--- config.mk ---
export PLATFORM = ihp-sg13g2
export DESIGN_NAME = regfile_dump_reader_flat
export DESIGN_NICKNAME = d
export VERILOG_FILES = /design/src/rtl/regfile_dump_reader_pkg.sv /design/src/rtl/regfile_dump_reader_if.sv /design/src/rtl/regfile_dump_reader.sv /design/src/flat_wrapper.sv
export SDC_FILE = /design/constraint.sdc
export NUM_CORES = 1
export LEC_CHECK = 0
export BUFFER_PORTS_ARGS = -buffer_cell sg13g2_buf_2
export CORE_ASPECT_RATIO = 1.4
export CORE_MARGIN = 22
export CORE_UTILIZATION = 44
export CTS_CLUSTER_SIZE = 6
export DETAILED_ROUTE_END_ITERATION = 10
export GPL_TIMING_DRIVEN = 0
export PLACE_DENSITY = 0.71
export RECOVER_POWER = 100
export SLEW_MARGIN = 20
export SYNTH_ARGS = -nofsm -noshare
export SYNTH_HDL_FRONTEND = slang
export SYNTH_SLANG_ARGS = --single-unit
--- constraint.sdc ---
create_clock -name clk -period 1.2 [get_ports clk]
set_clock_uncertainty 0.05 [all_clocks]
set_input_delay 0.24 -clock clk [delete_from_list [all_inputs] [get_ports clk]]
set_output_delay 0.24 -clock clk [all_outputs]
set_load 0.05 [all_outputs]
--- src/rtl/regfile_dump_reader_pkg.sv ---
// Shared types and sizing for the register-file debug dump reader.
package regfile_dump_reader_pkg;

  // Register value width, architectural register count and index width.
  // ADDR_WIDTH must cover NUM_REGS (2**ADDR_WIDTH >= NUM_REGS).
  localparam int unsigned DATA_WIDTH = 32;
  localparam int unsigned NUM_REGS   = 32;
  localparam int unsigned ADDR_WIDTH = 5;

  // Reader sequencing: IDLE -> ADDR -> SEND -> (ADDR ...) -> FINISH -> IDLE.
  typedef enum logic [1:0] {
    IDLE   = 2'd0,
    ADDR   = 2'd1,
    SEND   = 2'd2,
    FINISH = 2'd3
  } dump_state_t;

  // One streamed beat: register value, its index and end-of-request flag.
  typedef struct packed {
    logic [DATA_WIDTH-1:0] data;
    logic [ADDR_WIDTH-1:0] index;
    logic                  last;
  } dump_beat_t;

  // A beat ends the request for a peek, or at the top architectural register.
  function automatic logic is_last_beat(input logic                  single,
                                        input logic [ADDR_WIDTH-1:0] idx);
    return single || (idx == ADDR_WIDTH'(NUM_REGS - 1));
  endfunction

endpackage

--- src/rtl/regfile_dump_reader_if.sv ---
// Register-file debug read port plus the valid/ready output beat stream.
interface regfile_dump_reader_if;
  import regfile_dump_reader_pkg::*;

  logic [ADDR_WIDTH-1:0] rf_rd_addr;
  logic [DATA_WIDTH-1:0] rf_rd_data;
  logic                  out_valid;
  logic                  out_ready;
  logic [DATA_WIDTH-1:0] out_data;
  logic [ADDR_WIDTH-1:0] out_index;
  logic                  out_last;

  // Reader side: drives the read address and the beat stream.
  modport master (
    output rf_rd_addr,
    input  rf_rd_data,
    output out_valid,
    input  out_ready,
    output out_data,
    output out_index,
    output out_last
  );

  // Register file / consumer side.
  modport slave (
    input  rf_rd_addr,
    output rf_rd_data,
    input  out_valid,
    output out_ready,
    input  out_data,
    input  out_index,
    input  out_last
  );

endinterface

--- src/rtl/regfile_dump_reader.sv ---
// Walks the register-file debug read port and streams each value out,
// either a full x0..x(NUM_REGS-1) dump or a single-register peek.
module regfile_dump_reader
  import regfile_dump_reader_pkg::*;
(
  input  logic                   clk,
  input  logic                   reset,
  input  logic                   start_i,
  input  logic                   single_mode_i,
  input  logic [ADDR_WIDTH-1:0]  single_addr_i,
  output logic                   busy_o,
  output logic                   done_o,
  regfile_dump_reader_if.master  bus
);

  dump_state_t           state_q,  state_d;
  logic [ADDR_WIDTH-1:0] index_q,  index_d;
  logic                  single_q, single_d;
  dump_beat_t            beat_q,   beat_d;
  logic                  valid_q,  valid_d;
  logic                  busy_q,   busy_d;
  logic                  done_q,   done_d;
  logic                  accept_c;

  // Beat handed over at the coming edge.
  assign accept_c = valid_q && bus.out_ready;

  // Next-state, index walk and output holding register update.
  always_comb begin
    state_d  = state_q;
    index_d  = index_q;
    single_d = single_q;
    beat_d   = beat_q;

    unique case (state_q)
      IDLE: begin
        if (start_i) begin
          single_d = single_mode_i;
          index_d  = single_mode_i ? single_addr_i : '0;
          state_d  = ADDR;
        end
      end
      ADDR: begin
        // Read data is combinational off index_q; it is captured here so a
        // falling-edge write earlier in this cycle is included.
        beat_d.data  = bus.rf_rd_data;
        beat_d.index = index_q;
        beat_d.last  = is_last_beat(single_q, index_q);
        state_d      = SEND;
      end
      SEND: begin
        if (accept_c) begin
          if (beat_q.last) begin
            state_d = FINISH;
          end else begin
            index_d = index_q + ADDR_WIDTH'(1);
            state_d = ADDR;
          end
        end
      end
      FINISH: begin
        state_d = IDLE;
      end
      default: begin
        state_d = IDLE;
      end
    endcase

    // Status flags are registered alongside the state they describe.
    valid_d = (state_d == SEND);
    busy_d  = (state_d != IDLE);
    done_d  = (state_d == FINISH);
  end

  // State and output registers with synchronous reset.
  always_ff @(posedge clk) begin
    if (reset) begin
      state_q  <= IDLE;
      index_q  <= '0;
      single_q <= 1'b0;
      beat_q   <= '0;
      valid_q  <= 1'b0;
      busy_q   <= 1'b0;
      done_q   <= 1'b0;
    end else begin
      state_q  <= state_d;
      index_q  <= index_d;
      single_q <= single_d;
      beat_q   <= beat_d;
      valid_q  <= valid_d;
      busy_q   <= busy_d;
      done_q   <= done_d;
    end
  end

  assign bus.rf_rd_addr = index_q;
  assign bus.out_valid  = valid_q;
  assign bus.out_data   = beat_q.data;
  assign bus.out_index  = beat_q.index;
  assign bus.out_last   = beat_q.last;
  assign busy_o         = busy_q;
  assign done_o         = done_q;

endmodule

--- src/flat_wrapper.sv ---
// flat-port wrapper written by rule: the top's interface ports become plain ports
module regfile_dump_reader_flat import regfile_dump_reader_pkg::*;
  (clk, reset, start_i, single_mode_i, single_addr_i, busy_o, done_o, bus_rf_rd_addr, bus_rf_rd_data, bus_out_valid, bus_out_ready, bus_out_data, bus_out_index, bus_out_last);
  regfile_dump_reader_if bus_i ();
  input  logic clk;
  input  logic reset;
  input  logic start_i;
  input  logic single_mode_i;
  input  logic [ADDR_WIDTH-1:0] single_addr_i;
  output logic busy_o;
  output logic done_o;
  output wire logic [$bits(bus_i.rf_rd_addr)-1:0] bus_rf_rd_addr;
  input wire logic [$bits(bus_i.rf_rd_data)-1:0] bus_rf_rd_data;
  output wire logic [$bits(bus_i.out_valid)-1:0] bus_out_valid;
  input wire logic [$bits(bus_i.out_ready)-1:0] bus_out_ready;
  output wire logic [$bits(bus_i.out_data)-1:0] bus_out_data;
  output wire logic [$bits(bus_i.out_index)-1:0] bus_out_index;
  output wire logic [$bits(bus_i.out_last)-1:0] bus_out_last;
  assign bus_rf_rd_addr = bus_i.rf_rd_addr;
  assign bus_i.rf_rd_data = bus_rf_rd_data;
  assign bus_out_valid = bus_i.out_valid;
  assign bus_i.out_ready = bus_out_ready;
  assign bus_out_data = bus_i.out_data;
  assign bus_out_index = bus_i.out_index;
  assign bus_out_last = bus_i.out_last;
  regfile_dump_reader u_core (.clk(clk), .reset(reset), .start_i(start_i), .single_mode_i(single_mode_i), .single_addr_i(single_addr_i), .busy_o(busy_o), .done_o(done_o), .bus(bus_i));
endmodule
* Word-level counts from Yosys, hierarchy flattened
Index checks and enable logic that the tools add are counted.
Widths: inputs -> output; s select.
** Storage, ports and cells
- Input port bits :: 42
- Logic and storage cells :: 35
- Register bits :: 49
** Cells by class
- Equality and inequality tests :: 9
- Reductions and logical operators :: 7
- $add $sub $neg :: 1
- Muxes and demuxes :: 9
** Operators with widths (count)
- $mux 5 :: 4
- $pmux 5 s2 :: 1
- $eq 2x2->1 const B :: 4
- $pmux 2 s4 :: 1
- $mux 2 :: 3
- $add 5x1->5 const B :: 1
- $eq 5x5->1 const B :: 1
- $ne 2x2->1 const B :: 2
- $reduce_and 4->1 :: 1
- $reduce_bool 2->1 :: 2
- $eq 2x1->1 const B :: 1
- $logic_not 2->1 :: 1
- $ne 2x1->1 const B :: 1
- $reduce_and 2->1 :: 1
- $logic_and 1x1->1 :: 1
- $logic_or 1x1->1 :: 1

* Longest topological paths before layout
Gate-level depths: netlist (run 1).
- Word-level depth :: 4
- Depth in mapped cells :: 6
- Depth with buffers taken out :: 4

* Worst setup path after synthesis (run 1)
OpenSTA, ideal clock, no wires.
- Path type :: flip-flop to flip-flop
- Start point :: register u_core.valid_q (netlist: u_core.bus.out_valid)
- End point :: register u_core.index_q[4] (netlist: u_core.bus.rf_rd_addr[4])
- Stages on the path, launching flop included :: 5
- Data arrival time :: 0.879 ns
- Setup slack :: 0.133 ns
- Setup time :: 0.138 ns
- Buffers on the path :: 0
- Data required time :: 1.012 ns
- Clock period less this slack :: 1.067 ns
- Cells stage by stage :: dfrbpq_1 -> nand2_2 -> o21ai_1 -> nand3_1 -> a221oi_1
** On the way
- Longest elaborated chain between the ends :: 3
** RTL lines
- start: declaration :: line regfile_dump_reader.sv:20 : logic valid_q, valid_d;
- start signal: assignment :: line regfile_dump_reader.sv:90 : valid_q <= valid_d;
- $logic_and 1x1->1 :: line regfile_dump_reader.sv:26 : assign accept_c = valid_q && bus.out_ready;
- $ne 2x1->1 (no line)
- $reduce_and 4->1 (no line)
- end signal: assignment :: line regfile_dump_reader.sv:87 : index_q <= index_d;
- end: declaration :: line regfile_dump_reader.sv:17 : logic [ADDR_WIDTH-1:0] index_q, index_d;
No other way between the ends.
A chain may end at the register's enable or synchronous reset.

* Final worst setup path (run 1)
- Start point :: register u_core.state_q[1]
- End point :: register u_core.beat_q, in the netlist u_core.bus.out_data[29]
** On the way
- Longest elaborated chain between the ends :: 1
** RTL lines
- start: declaration :: line regfile_dump_reader.sv:16 : dump_state_t state_q, state_d;
- start signal: assignment :: line regfile_dump_reader.sv:86 : state_q <= state_d;
- $eq 2x1->1 :: line regfile_dump_reader.sv:35 : unique case (state_q)
- end signal: assignment :: line regfile_dump_reader.sv:89 : beat_q <= beat_d;
- end: declaration :: line regfile_dump_reader.sv:19 : dump_beat_t beat_q, beat_d;
No other way between the ends.

==> results by group, run 1 <==
Power
  • P_int: 2.76 mW
  • Power Total: 3.48 mW
  • Psw: 0.711 mW
  • Clk pwr share: 19.0%
  • Leakage power: 224 nW
  • Seq pwr share: between 60% and 70%
  • PwrDens: 634 nW/µm²
  • Max rail drop VDD: 0.00394 V
  • Comb power frac: about 14%
  • Sw Ratio: between 20% and 30%

Critical path
  • Worst R2R Setup Slack: 80 ps
  • Worst setup SP type: flop
  • Cell family with most CP delay: buffers and inverters
  • Worst r2r src: u_core.state_q[1]$_SDFF_PP0_
  • Required time of the critical path: 1260 ps
  • Worst path slowest cell: dfrbpq_2
  • Worst r2r dst: u_core.bus.out_data[29]$_SDFFE_PP0P_
  • CP dominant cell by count: buf_8
  • Buffers and inverters on the worst path: 6
  • R2r worst-path depth: 9
  • Critical Path Fanout Max: 8
  • Worst path arrival time: ~1200 ps
  • Worst Setup End Kind: flop
  • Crit path kind: reg -> reg
  • Max stage delay on crit path: approximately 200 ps
  • Crit path cell chain: buf_8 > buf_4 > nor2_2 > buf_8 > buf_8 > buf_4 > buf_8 > nand2_1 > a21oi_2

Clocking
  • Cts hold-fix bufs: 0
  • Clock transition at path regs: 50 ps
  • CTS tree: built
  • Root Buffer: buf_4
  • Bufs on Longest Clock Path: 2
  • Clock Latency Late Sink: ~230 ps
  • Clock Sinks: 49
  • Num CTS Buffers: 9
  • H-tree depth: 3

Place
  • Port Buf Inserts: 87
  • Gpl congestion: ~0.54
  • Placed Cells: between 300 and 400
  • Post-DP HPWL: about 7500 µm
  • Pre-CTS setup slack: -340 ps

Route
  • DR iter-0 viols: 65
  • Wire length per cell: 22.4 µm
  • Via density: 4.93
  • First-pass DRT Iterations: 4
  • Via Count: 2,030
  • Routed wl Metal4: roughly 100 µm
  • Metal2 Routed Length: 5470 µm
  • WL final: just over 9000 µm
  • Wire length on Metal3: 3660 µm
  • DRC Markers: 0
  • Post-DRT Antenna Nets: 0

Hold path
  • Worst Hold Class: in -> reg
  • Worst hold path startpoint: bus_rf_rd_data[26]
  • Hold depth: 3
  • Hold EP: u_core.bus.out_data[26]$_SDFFE_PP0P_

Flow run
  • # Max-Cap Violations: 0

Timing
  • Max-fanout violation count: 0
  • Final hold vios: 0
  • Final min period: around 1100 ps
  • Max Clk Rate: 891 MHz
  • Period utilisation layout: 93.5%
  • Final setup vio count: 0
  • Final slew viol count: 0
  • Setup TNS: 0 ps
  • Fin worst setup slack: 77.9 ps
  • RSZ-0062 raised after global routing: false
  • Least-Margin Pin Slew: 287 ps
  • Worst rel slew slack: 88.6%

Floorplanning
  • Core area: 8840 µm²
  • Starting Density: a little under half
  • Die Height: 157 µm
  • FP Rows: 29
  • Full die area: 19,600 µm²
  • Tapcells: 0
  • IO Pins: just under 90
  • Die X: 125 µm

Finish
  • Share of cells above drive strength 1: 18.2%
  • FF/Latch Area: 2400 µm²
  • Fill count: 528
  • Syn-to-layout area delta: 36.5%
  • Area of the multi-input gates: 1450 µm²
  • Final nets: around 450
  • Antenna Cells: 0
  • Post-route insts no fill: 412

Yosys
  • Seq cells post-synth: 49
  • Post-synthesis instance area: 4020 µm²
  • Ranking of synthesized cells by area: dfrbpq_1, nand2_1, a21oi_1
  • Yosys top cell by area: dfrbpq_1
  • Synth cell types: 25
  • Post-synthesis cell count: 242
  • Main synth FF type: dfrbpq_1
  • Ys Warns: 1
  • Synth top area share: 59.8%
  • Most common cell in the netlist: nand2_1
  • Avg Cell Area, Syn: about 17 µm²
  • Top cells by count, synth: nand2_1, dfrbpq_1, a21oi_1, o21ai_1, buf_1
  • Register area share after synthesis: 59.8%

Global route
  • Largest net degree at the start of global routing: 9
  • GRT overflow: 0
  • Initial antenna violation count: 0
  • First-pass GRT wire length: 14,000 µm
  • Total track usage: 6.72%
  • Vias in the first global route: 2,093

Run status
  • Run status: complete, no violations
-- sequential cells by signal, summed over array words and instances (netlist names) --
register               cells
u_core.bus.out_index       5
u_core.done_o              1
u_core.bus.out_data       32
u_core.bus.rf_rd_addr      5
u_core.single_q            1
u_core.bus.out_valid       1
u_core.bus.out_last        1
u_core.state_q             2
u_core.busy_o              1
-- power by group through the flow --
stage	Sequential, mW	Clock (mW)	Combinational (mW)
2_1_floorplan	2.50	0	0.159
3_3_place_gp	2.38	0	0.439
3_5_place_dp	2.38	0	0.460
4_1_cts	2.35	0.680	0.480
5_1_grt	2.35	0.745	0.512
6_report	2.35	0.660	0.469
-- kinds of logic after synthesis --
family	synth area share [%]
DFF	59.8
other	0.181
AOI/OAI and AO/OA	13.9
and+or+nand+nor	21.0
muxes	0.452
buffers and inverters	4.65
-- cell type report --
cell class	count	share of cell area, %
plain buffers	14	2.78
clock buffers	9	2.38
clock inverters	7	0.695
inverters	9	0.926
multi-input cells	169	26.4
flip-flops and latches	49	43.8
tie cells	49	6.48
repair buffers	106	16.5
-- worst max path at each step --
stage                                          startpoint                                     to  slack (ps)  cells past startpoint
final                        u_core.state_q[1]$_SDFF_PP0_   u_core.bus.out_data[29]$_SDFFE_PP0P_          80                      9
after global routing         u_core.state_q[1]$_SDFF_PP0_   u_core.bus.out_data[28]$_SDFFE_PP0P_           6                      9
after CTS                    u_core.state_q[1]$_SDFF_PP0_   u_core.bus.out_index[1]$_SDFFE_PP0P_           3                      8
after detailed placement     u_core.state_q[1]$_SDFF_PP0_   u_core.bus.out_data[28]$_SDFFE_PP0P_        -340                      9
after global placement                      bus_out_ready  u_core.bus.rf_rd_addr[2]$_SDFFE_PP0P_          40                      5
after floorplan           u_core.bus.out_valid$_SDFF_PP0_  u_core.bus.rf_rd_addr[4]$_SDFFE_PP0P_         130                      4
-- per-layer routing --
metal,global-route usage (%),share of wire (%)
Metal3,9.39,40
Metal2,18.8,59
Metal4,0,1.1
Metal5,0,0
-- timing repair --
action | in CTS | in global routing
pin swaps | 0 | 1
setup endpoints to repair | 39 | 35
resized for setup | 18 | 10
cloned | 0 | 0
setup buffers | 1 | 3
-- tightest hold or removal path: stages --
cell and delay, ps:
buf_2 60, nand2_1 30, a21oi_1 50
-- stage by stage --
step                area (µm²)  hold slack [ps]  utilization [%]
floorplan                 4370              229                -
global placement          5150              235             58.3
detailed placement        5260              238             59.5
CTS                       5510              109             62.3
global route              5480             98.4             62.0
finish                    5480              120             62.0
-- placed cells by master, fill, tap and decap left out, types with 5 or more instances in the layout --
master	instances
o21ai_1	10
nor2_1	5
buf_4	14
dfrbpq_1	47
inv_1	15
tiehi	49
buf_1	64
buf_2	47
nand2_1	83
nand3_1	6
a21oi_1	39
Note: power is estimated with default switching activity, not from simulation.
==> run 2: changes to the inputs <==
ABC_AREA = 1   (was unset)
==> run 2 against run 1 <==
  * Synthesized cell count shrank 1.2%
  * Critical path depth shrank 1
  * Via count shrank 0.69%
  * Combinational power grew 17%
  * Worst hold slack lost 24 ps
  * Die area shrank 1.4%
  * Final cell count shrank 2.2%
  * Critical path type unchanged
  * Critical endpoint is now u_core.bus.out_index[3]$_SDFFE_PP0P_
==> results by group, run 2 <==
Finish
  • Post-route insts no fill: 403 (-2.2%)
  • Syn-to-layout area delta: 33.9%
  • Max FFs per register: 32 (unchanged)
  • Share of cells above drive strength 1: 15.9% (-2.3 points)
  • Antenna Cells: 0 (unchanged)
  • Commonest non-fill, non-tap cell in the layout: buf_1
  • Final nets: 440 (-2.0%)
  • Commonest non-fill, non-tap cells in the layout: buf_1, inv_1, dfrbpq_1, tiehi, o21ai_1

Place
  • Gpl congestion: 0.536 (about the same)
  • Placed Cells: 387 (-1.3%)
  • Post-DP HPWL: 7790 µm (+3.4%)
  • Port Buf Inserts: 87 (unchanged)

Floorplanning
  • IO Pins: 88 (unchanged)
  • Die Height: 156 µm (-0.74%)
  • Tapcells: 0 (unchanged)
  • Core area: 8730 µm² (-1.2%)
  • FP Rows: 29 (unchanged)
  • Full die area: 19,300 µm² (-1.4%)
  • Starting Density: 45.1% (-0.39 points)
  • Die X: 124 µm (-0.66%)

Yosys
  • Yosys top cell by area: dfrbpq_1
  • Post-synthesis instance area: 3940 µm² (-2.0%)
  • Top cells by count, synth: dfrbpq_1, o21ai_1, a21oi_1, inv_1, nand2_1
  • Register area share after synthesis: 61.0% (+1.2 points)
  • Synth cell types: 20 (-20%)
  • Largest family of logic cells by synthesized area: compound AO/OA/AOI/OAI gates
  • Synth top area share: 61.0% (+1.2 points)
  • Seq cells post-synth: 49 (unchanged)
  • Post-synthesis compound-gate area fraction: 21.3% (+7.4 points)
  • Post-synthesis mux area share: 0% (-0.45 points)
  • Simple-gate share of the synthesized area: 8.11% (-13 points)
  • Ys Warns: 1 (unchanged)
  • Main synth FF type: dfrbpq_1
  • Ranking of synthesized cells by area: dfrbpq_1, o21ai_1, a21oi_1
  • Avg Cell Area, Syn: 16.5 µm² (-0.80%)
  • Most common cell in the netlist: dfrbpq_1
  • Xor and xnor area share after synthesis: 0% (unchanged)
  • Post-synthesis cell count: 239 (-1.2%)

Route
  • First-pass DRT Iterations: 4 (unchanged)
  • DR iter-0 viols: 78 (+20%)
  • Via density: 5.00 (+1.5%)
  • Via Count: 2,016 (-0.69%)
  • DRC Markers: 0 (unchanged)
  • WL final: 9200 µm (-0.39%)
  • Post-DRT Antenna Nets: 0 (unchanged)
  • Wire length per cell: 22.8 µm (+1.8%)

Timing
  • Period utilisation layout: 92.5% (-1.1 points)
  • Final hold vios: 0 (unchanged)
  • Worst rel slew slack: 89.6% (+1.1 points)
  • RSZ-0062 raised after global routing: false
  • Max Clk Rate: 901 MHz (+1.1%)
  • Final slew viol count: 0 (unchanged)
  • Max-fanout violation count: 0 (unchanged)
  • Hold_ws: 96.5 ps (-23.7 ps)
  • Final setup vio count: 0 (unchanged)
  • Setup TNS: 0 ps (unchanged)
  • Least-Margin Pin Slew: 260 ps (-26.7 ps)
  • Final min period: 1110 ps (-12.7 ps)

Power
  • Seq pwr share: 66.6% (-0.9 points)
  • Max rail drop VDD: 0.00452 V (+15%)
  • Leakage power: 235 nW (+5.0%)
  • Comb power frac: 15.1% (+1.6 points)
  • Clk pwr share: 18.3% (-0.7 points)
  • P_int: 2.81 mW (+1.6%)
  • Psw: 0.813 mW (+14%)
  • Power Total: 3.62 mW (+4.2%)
  • PwrDens: 687 nW/µm² (+8.5%)
  • Sw Ratio: 22.4% (+2.0 points)

Clocking
  • Clock transition at path regs: 50 ps (about the same)
  • Root Buffer: buf_4
  • Cts hold-fix bufs: 0 (unchanged)
  • H-tree depth: 3 (unchanged)
  • Num CTS Buffers: 9 (unchanged)
  • CTS tree: built
  • Bufs on Longest Clock Path: 2 (unchanged)
  • Clock Sinks: 49 (unchanged)
  • Clock Latency Late Sink: 230 ps (about the same)

Critical path
  • Cell family with most CP delay: buffers and inverters
  • CP dominant cell by count: buf_4
  • Setup crit end: u_core.bus.out_index[3]$_SDFFE_PP0P_
  • Crit path cell chain: inv_2 > nor2_2 > buf_8 > buf_4 > buf_4 > buf_4 > o21ai_1 > a21oi_1
  • Critical Path Source: u_core.state_q[0]$_SDFF_PP0_
  • Worst R2R Setup Slack: 90 ps (about the same)
  • Worst Setup End Kind: flop
  • Worst setup SP type: flop
  • R2r worst-path depth: 8 (-1)
  • Worst path slowest cell: dfrbpq_1
  • Required time of the critical path: 1260 ps (about the same)
  • Number of cells on the critical path: 8 (-1)
  • Max stage delay on crit path: 210 ps (about the same)
  • Worst r2r dst: u_core.bus.out_index[3]$_SDFFE_PP0P_
  • Buffers and inverters on the worst path: 5 (-1)
  • Worst path arrival time: 1170 ps (about the same)
  • Worst r2r src: u_core.state_q[0]$_SDFF_PP0_
  • Critical Path Fanout Max: 8 (unchanged)
  • Crit path kind: reg -> reg

Run status
  • Run status: complete, no violations

Global route
  • Largest net degree at the start of global routing: 9 (unchanged)
  • Initial antenna violation count: 0 (unchanged)
  • GRT overflow: 0 (unchanged)
  • First-pass GRT wire length: 14,100 µm (+0.36%)
  • Vias in the first global route: 2,034 (-2.8%)
  • Total track usage: 6.87% (+0.15 points)

Hold path
  • Worst hold path startpoint: reset
  • Worst Hold Class: in -> reg
  • Hold depth: 2 (-1)

Flow run
  • # Max-Cap Violations: 0 (unchanged)
-- run 2: cell types whose count changed after synthesis, moves of 3 or more --
cell and change:
nand2_1 -72, o21ai_1 +37, inv_1 +34, nor2_1 +6, a221oi_1 -4, a21o_1 -3
a21oi_1 +3
-- run 2: repair_timing --
action	4_1_cts	5_1_grt
pin swaps	0	1
setup endpoints to repair	31	29
resized for setup	2	6
setup buffers	0	0
-- run 2: metrics by stage --
stage	setup slack [ps]	utilization (%)	cell area, µm²
after floorplan	220	-	4280
after global placement	150	58.1	5070
after detailed placement	-123	59.2	5170
after CTS	4.32	61.1	5340
after global routing	15.4	60.3	5270
final	90.5	60.3	5270
-- run 2: power groups by stage --
| stage | Combinational, mW | Sequential (mW) | Clock [mW] |
|---|---|---|---|
| final | 0.547 | 2.41 | 0.663 |
| after floorplan | 0.172 | 2.63 | 0 |
| after detailed placement | 0.571 | 2.45 | 0 |
| after global routing | 0.597 | 2.42 | 0.749 |
| after CTS | 0.574 | 2.41 | 0.684 |
| after global placement | 0.547 | 2.44 | 0 |
-- run 2: cell families after synthesis --
kind of cell / Yosys count
and+or+nand+nor: 39
DFF: 49
AOI/OAI and AO/OA: 92
buffers and inverters: 58
other: 1
-- run 2: worst reg2reg max path, delay by kind of cell (launching register included) --
family | cells | stage delay [ps]
buffers and inverters | 5 | 490
and+or+nand+nor | 1 | 120
DFF | 1 | 210
AOI/OAI and AO/OA | 2 | 120
-- run 2: how the worst min path moves through the flow --
| stage | to |
|---|---|
| finish | u_core.busy_o$_SDFF_PP0_ |
| global route | u_core.busy_o$_SDFF_PP0_ |
| CTS | u_core.busy_o$_SDFF_PP0_ |
| detailed placement | u_core.single_q$_SDFFE_PP0P_ |
| global placement | u_core.single_q$_SDFFE_PP0P_ |
| floorplan | u_core.single_q$_SDFFE_PP0P_ |
-- run 2: area by class of cell --
| class | count | area, µm² |
|---|---|---|
| sequential | 49 | 2400 |
| tie | 49 | 356 |
| buffer | 12 | 111 |
| multi-input combinational | 131 | 1160 |
| clock inverter | 7 | 38.1 |
| inverter | 46 | 259 |
| clock buffer | 9 | 131 |
| fill | 510 | 3470 |
| timing repair buffer | 100 | 818 |
-- run 2: metal layers --
layer | global-route usage [%] | vias to the layer above | routed length [µm]
Metal5 | 0 | - | 0
Metal3 | 9.09 | 37 | 3530
Metal4 | 0 | 0 | 287
Metal1 | - | 1087 | -
Metal2 | 20.0 | 892 | 5380
==> run 3: changes to the inputs <==
==> constraint.sdc (replaced) <==
create_clock -name clk -period 1.2 [get_ports clk]
set_clock_uncertainty 0.05 [all_clocks]
set_input_delay 0.06 -clock clk [delete_from_list [all_inputs] [get_ports clk]]
set_output_delay 0.06 -clock clk [all_outputs]
set_load 0.05 [all_outputs]
==> run 3 against run 2 <==
  * Sequential power is essentially flat
  * Routed wire length grew 7.7%
  * Utilization is 6.3 points higher
  * Final cell count increased by 8.4%
  * Non-clock buffer count increased by 34
  * Worst setup slack better by 2.9 ps
  * Critical path depth unchanged
  * Register-to-register slack is essentially flat
  * Sequential cell count unchanged
  * Global-route usage rose by 0.55 points
  * Sequential share of layout area decreased by 4.3 points
  * Fmax rose by 0.26%
  * Critical path type unchanged
  * Largest power group unchanged
  * Highest routed layer unchanged
==> results by group, run 3 (synthesized netlist as in run 2, its figures left out) <==
Route
  • Via density: 4.93 (-1.4%)
  • Wire length per cell: 22.7 µm (-0.70%)
  • Routed wl Metal4: 258 µm (-10%)
  • DRC Markers: 0 (unchanged)
  • Wire length on Metal3: 3600 µm (+2.0%)
  • First-pass DRT Iterations: 4 (unchanged)
  • DR iter-0 viols: 117 (+50%)
  • Post-DRT Antenna Nets: 0 (unchanged)
  • WL final: 9910 µm (+7.7%)
  • Via Count: 2,156 (+6.9%)
  • Metal2 Routed Length: 6050 µm (+12%)

Critical path
  • Critical Path Source: u_core.state_q[0]$_SDFF_PP0_
  • Worst path arrival time: 1170 ps (about the same)
  • Critical Path Fanout Max: 8 (unchanged)
  • Worst Setup End Kind: flop
  • Required time of the critical path: 1260 ps (about the same)
  • Crit path kind: reg -> reg
  • Worst setup SP type: flop
  • Worst r2r src: u_core.state_q[0]$_SDFF_PP0_

Global route
  • First-pass GRT wire length: 15,200 µm (+8.1%)
  • Total track usage: 7.42% (+0.55 points)
  • GRT overflow: 0 (unchanged)
  • Vias in the first global route: 2,184 (+7.4%)
  • Initial antenna violation count: 0 (unchanged)
  • Largest net degree at the start of global routing: 9 (unchanged)

Timing
  • Setup TNS: 0 ps (unchanged)
  • Final hold vios: 0 (unchanged)
  • Fin worst setup slack: 93.4 ps (+2.87 ps)
  • Final setup vio count: 0 (unchanged)
  • Final slew viol count: 0 (unchanged)
  • Final min period: 1110 ps (-2.87 ps)
  • Period utilisation layout: 92.2% (-0.24 points)
  • Max Clk Rate: 904 MHz (+0.26%)
  • Worst rel slew slack: 89.8% (+0.19 points)
  • Least-Margin Pin Slew: 255 ps (-4.81 ps)
  • RSZ-0062 raised after global routing: false
  • Max-fanout violation count: 0 (unchanged)

Finish
  • Antenna Cells: 0 (unchanged)
  • Syn-to-layout area delta: 47.9%
  • Final nets: 474 (+7.7%)
  • Share of cells above drive strength 1: 14.4% (-1.5 points)
  • Commonest non-fill, non-tap cell in the layout: buf_1
  • Fill count: 456 (-11%)
  • Final core occ: 66.6% (+6.3 points)
  • Commonest non-fill, non-tap cells in the layout: buf_1, inv_1, dfrbpq_1, tiehi, o21ai_1
  • Max FFs per register: 32 (unchanged)

Hold path
  • Worst hold path startpoint: single_addr_i[3]
  • Worst Hold Class: in -> reg

Clocking
  • Num CTS Buffers: 9 (unchanged)
  • Bufs on Longest Clock Path: 2 (unchanged)
  • H-tree depth: 3 (unchanged)
  • CTS tree: built
  • Post-CTS Setup Bufs: 0 (unchanged)
  • Root Buffer: buf_4
  • Clock transition at path regs: 50 ps (about the same)
  • Clock Sinks: 49 (unchanged)
  • Clock Latency Late Sink: 230 ps (about the same)

Power
  • PwrDens: 635 nW/µm² (-7.7%)
  • Power Total: 3.69 mW (+2.0%)
  • Leakage power: 216 nW (-7.9%)
  • Max rail drop VDD: 0.00485 V (+7.3%)

Floorplanning
  • Die X: 124 µm (unchanged)
  • Tapcells: 0 (unchanged)
  • IO Pins: 88 (unchanged)
  • Full die area: 19,300 µm² (unchanged)
  • FP Rows: 29 (unchanged)
  • Starting Density: 45.1% (unchanged)
  • Die Height: 156 µm (unchanged)
  • Core area: 8730 µm² (unchanged)

Place
  • Post-DP HPWL: 7790 µm (unchanged)
  • Port Buf Inserts: 87 (unchanged)
  • Gpl congestion: 0.536 (unchanged)
  • Pre-CTS setup slack: -123 ps (unchanged)

Flow run
  • # Max-Cap Violations: 0 (unchanged)

Run status
  • Run status: complete, no violations
[run 3: cell count changes in the layout (fill, tap and decap cells not counted)]
cell           change
nand2_1            +1
inv_1              +1
dlygate4sd3_1     +34
inv_4              -1
nor2b_1            -1
nand2_2            -1
nor2b_2            +1
[run 3: stage by stage]
| step | instances | instance area [µm²] | hold slack [ps] |
|---|---|---|---|
| 6_report | 437 | 5820 | 21.9 |
| 5_1_grt | 437 | 5820 | 10.8 |
| 4_1_cts | 437 | 5890 | 14.6 |
| 3_5_place_dp | 387 | 5170 | 139 |
| 3_3_place_gp | 374 | 5070 | 139 |
| 2_1_floorplan | 287 | 4280 | 62.7 |
[run 3: cell type report]
type,instances,area [µm²],share of cell area (%)
Clock inverter,7,38.1,0.655
Multi-Input combinational cell,131,1160,19.9
Buffer,12,111,1.90
Tie cell,49,356,6.11
Timing Repair Buffer,134,1370,23.6
Sequential cell,49,2400,41.3
Clock buffer,9,131,2.25
Inverter,46,254,4.37
[run 3: where the power goes]
| part | internal (mW) | switching [mW] |
|---|---|---|
| clock network | 0.294 | 0.367 |
| registers | 2.36 | 0.0502 |
| logic | 0.211 | 0.408 |
[run 3: what timing repair did]
item                                   CTS  global route
endpoints found under the hold margin   35             0
pin swaps                                0             1
setup endpoints to repair               31            30
hold buffers                            34             0
gates resized for setup                  2             6
[run 3: critical path: stages, from the launching register on]
cell and delay [ps]:
dfrbpq_1 210, inv_2 50, nor2_2 120, buf_8 110, buf_4 110, buf_4 110, buf_4 110, o21ai_1 60
a21oi_1 60
[run 3: path summary, 6_finish.rpt]
path | end | slack, ps | depth (start not counted)
hold reg to reg | u_core.single_q$_SDFFE_PP0P_ | 250 | 2
hold / removal | u_core.bus.rf_rd_addr[3]$_SDFFE_PP0P_ | 20 | 5
setup / recovery | u_core.bus.out_index[3]$_SDFFE_PP0P_ | 90 | 8
setup reg to reg | u_core.bus.out_index[3]$_SDFFE_PP0P_ | 90 | 8
[run 3: routing by layer]
layer,vias to the layer above,global-route usage (%),share of wire [%]
Metal5,-,0,0
Metal4,0,0,2.6
Metal3,39,9.44,36
Metal2,964,22.0,61
Metal1,1153,-,-
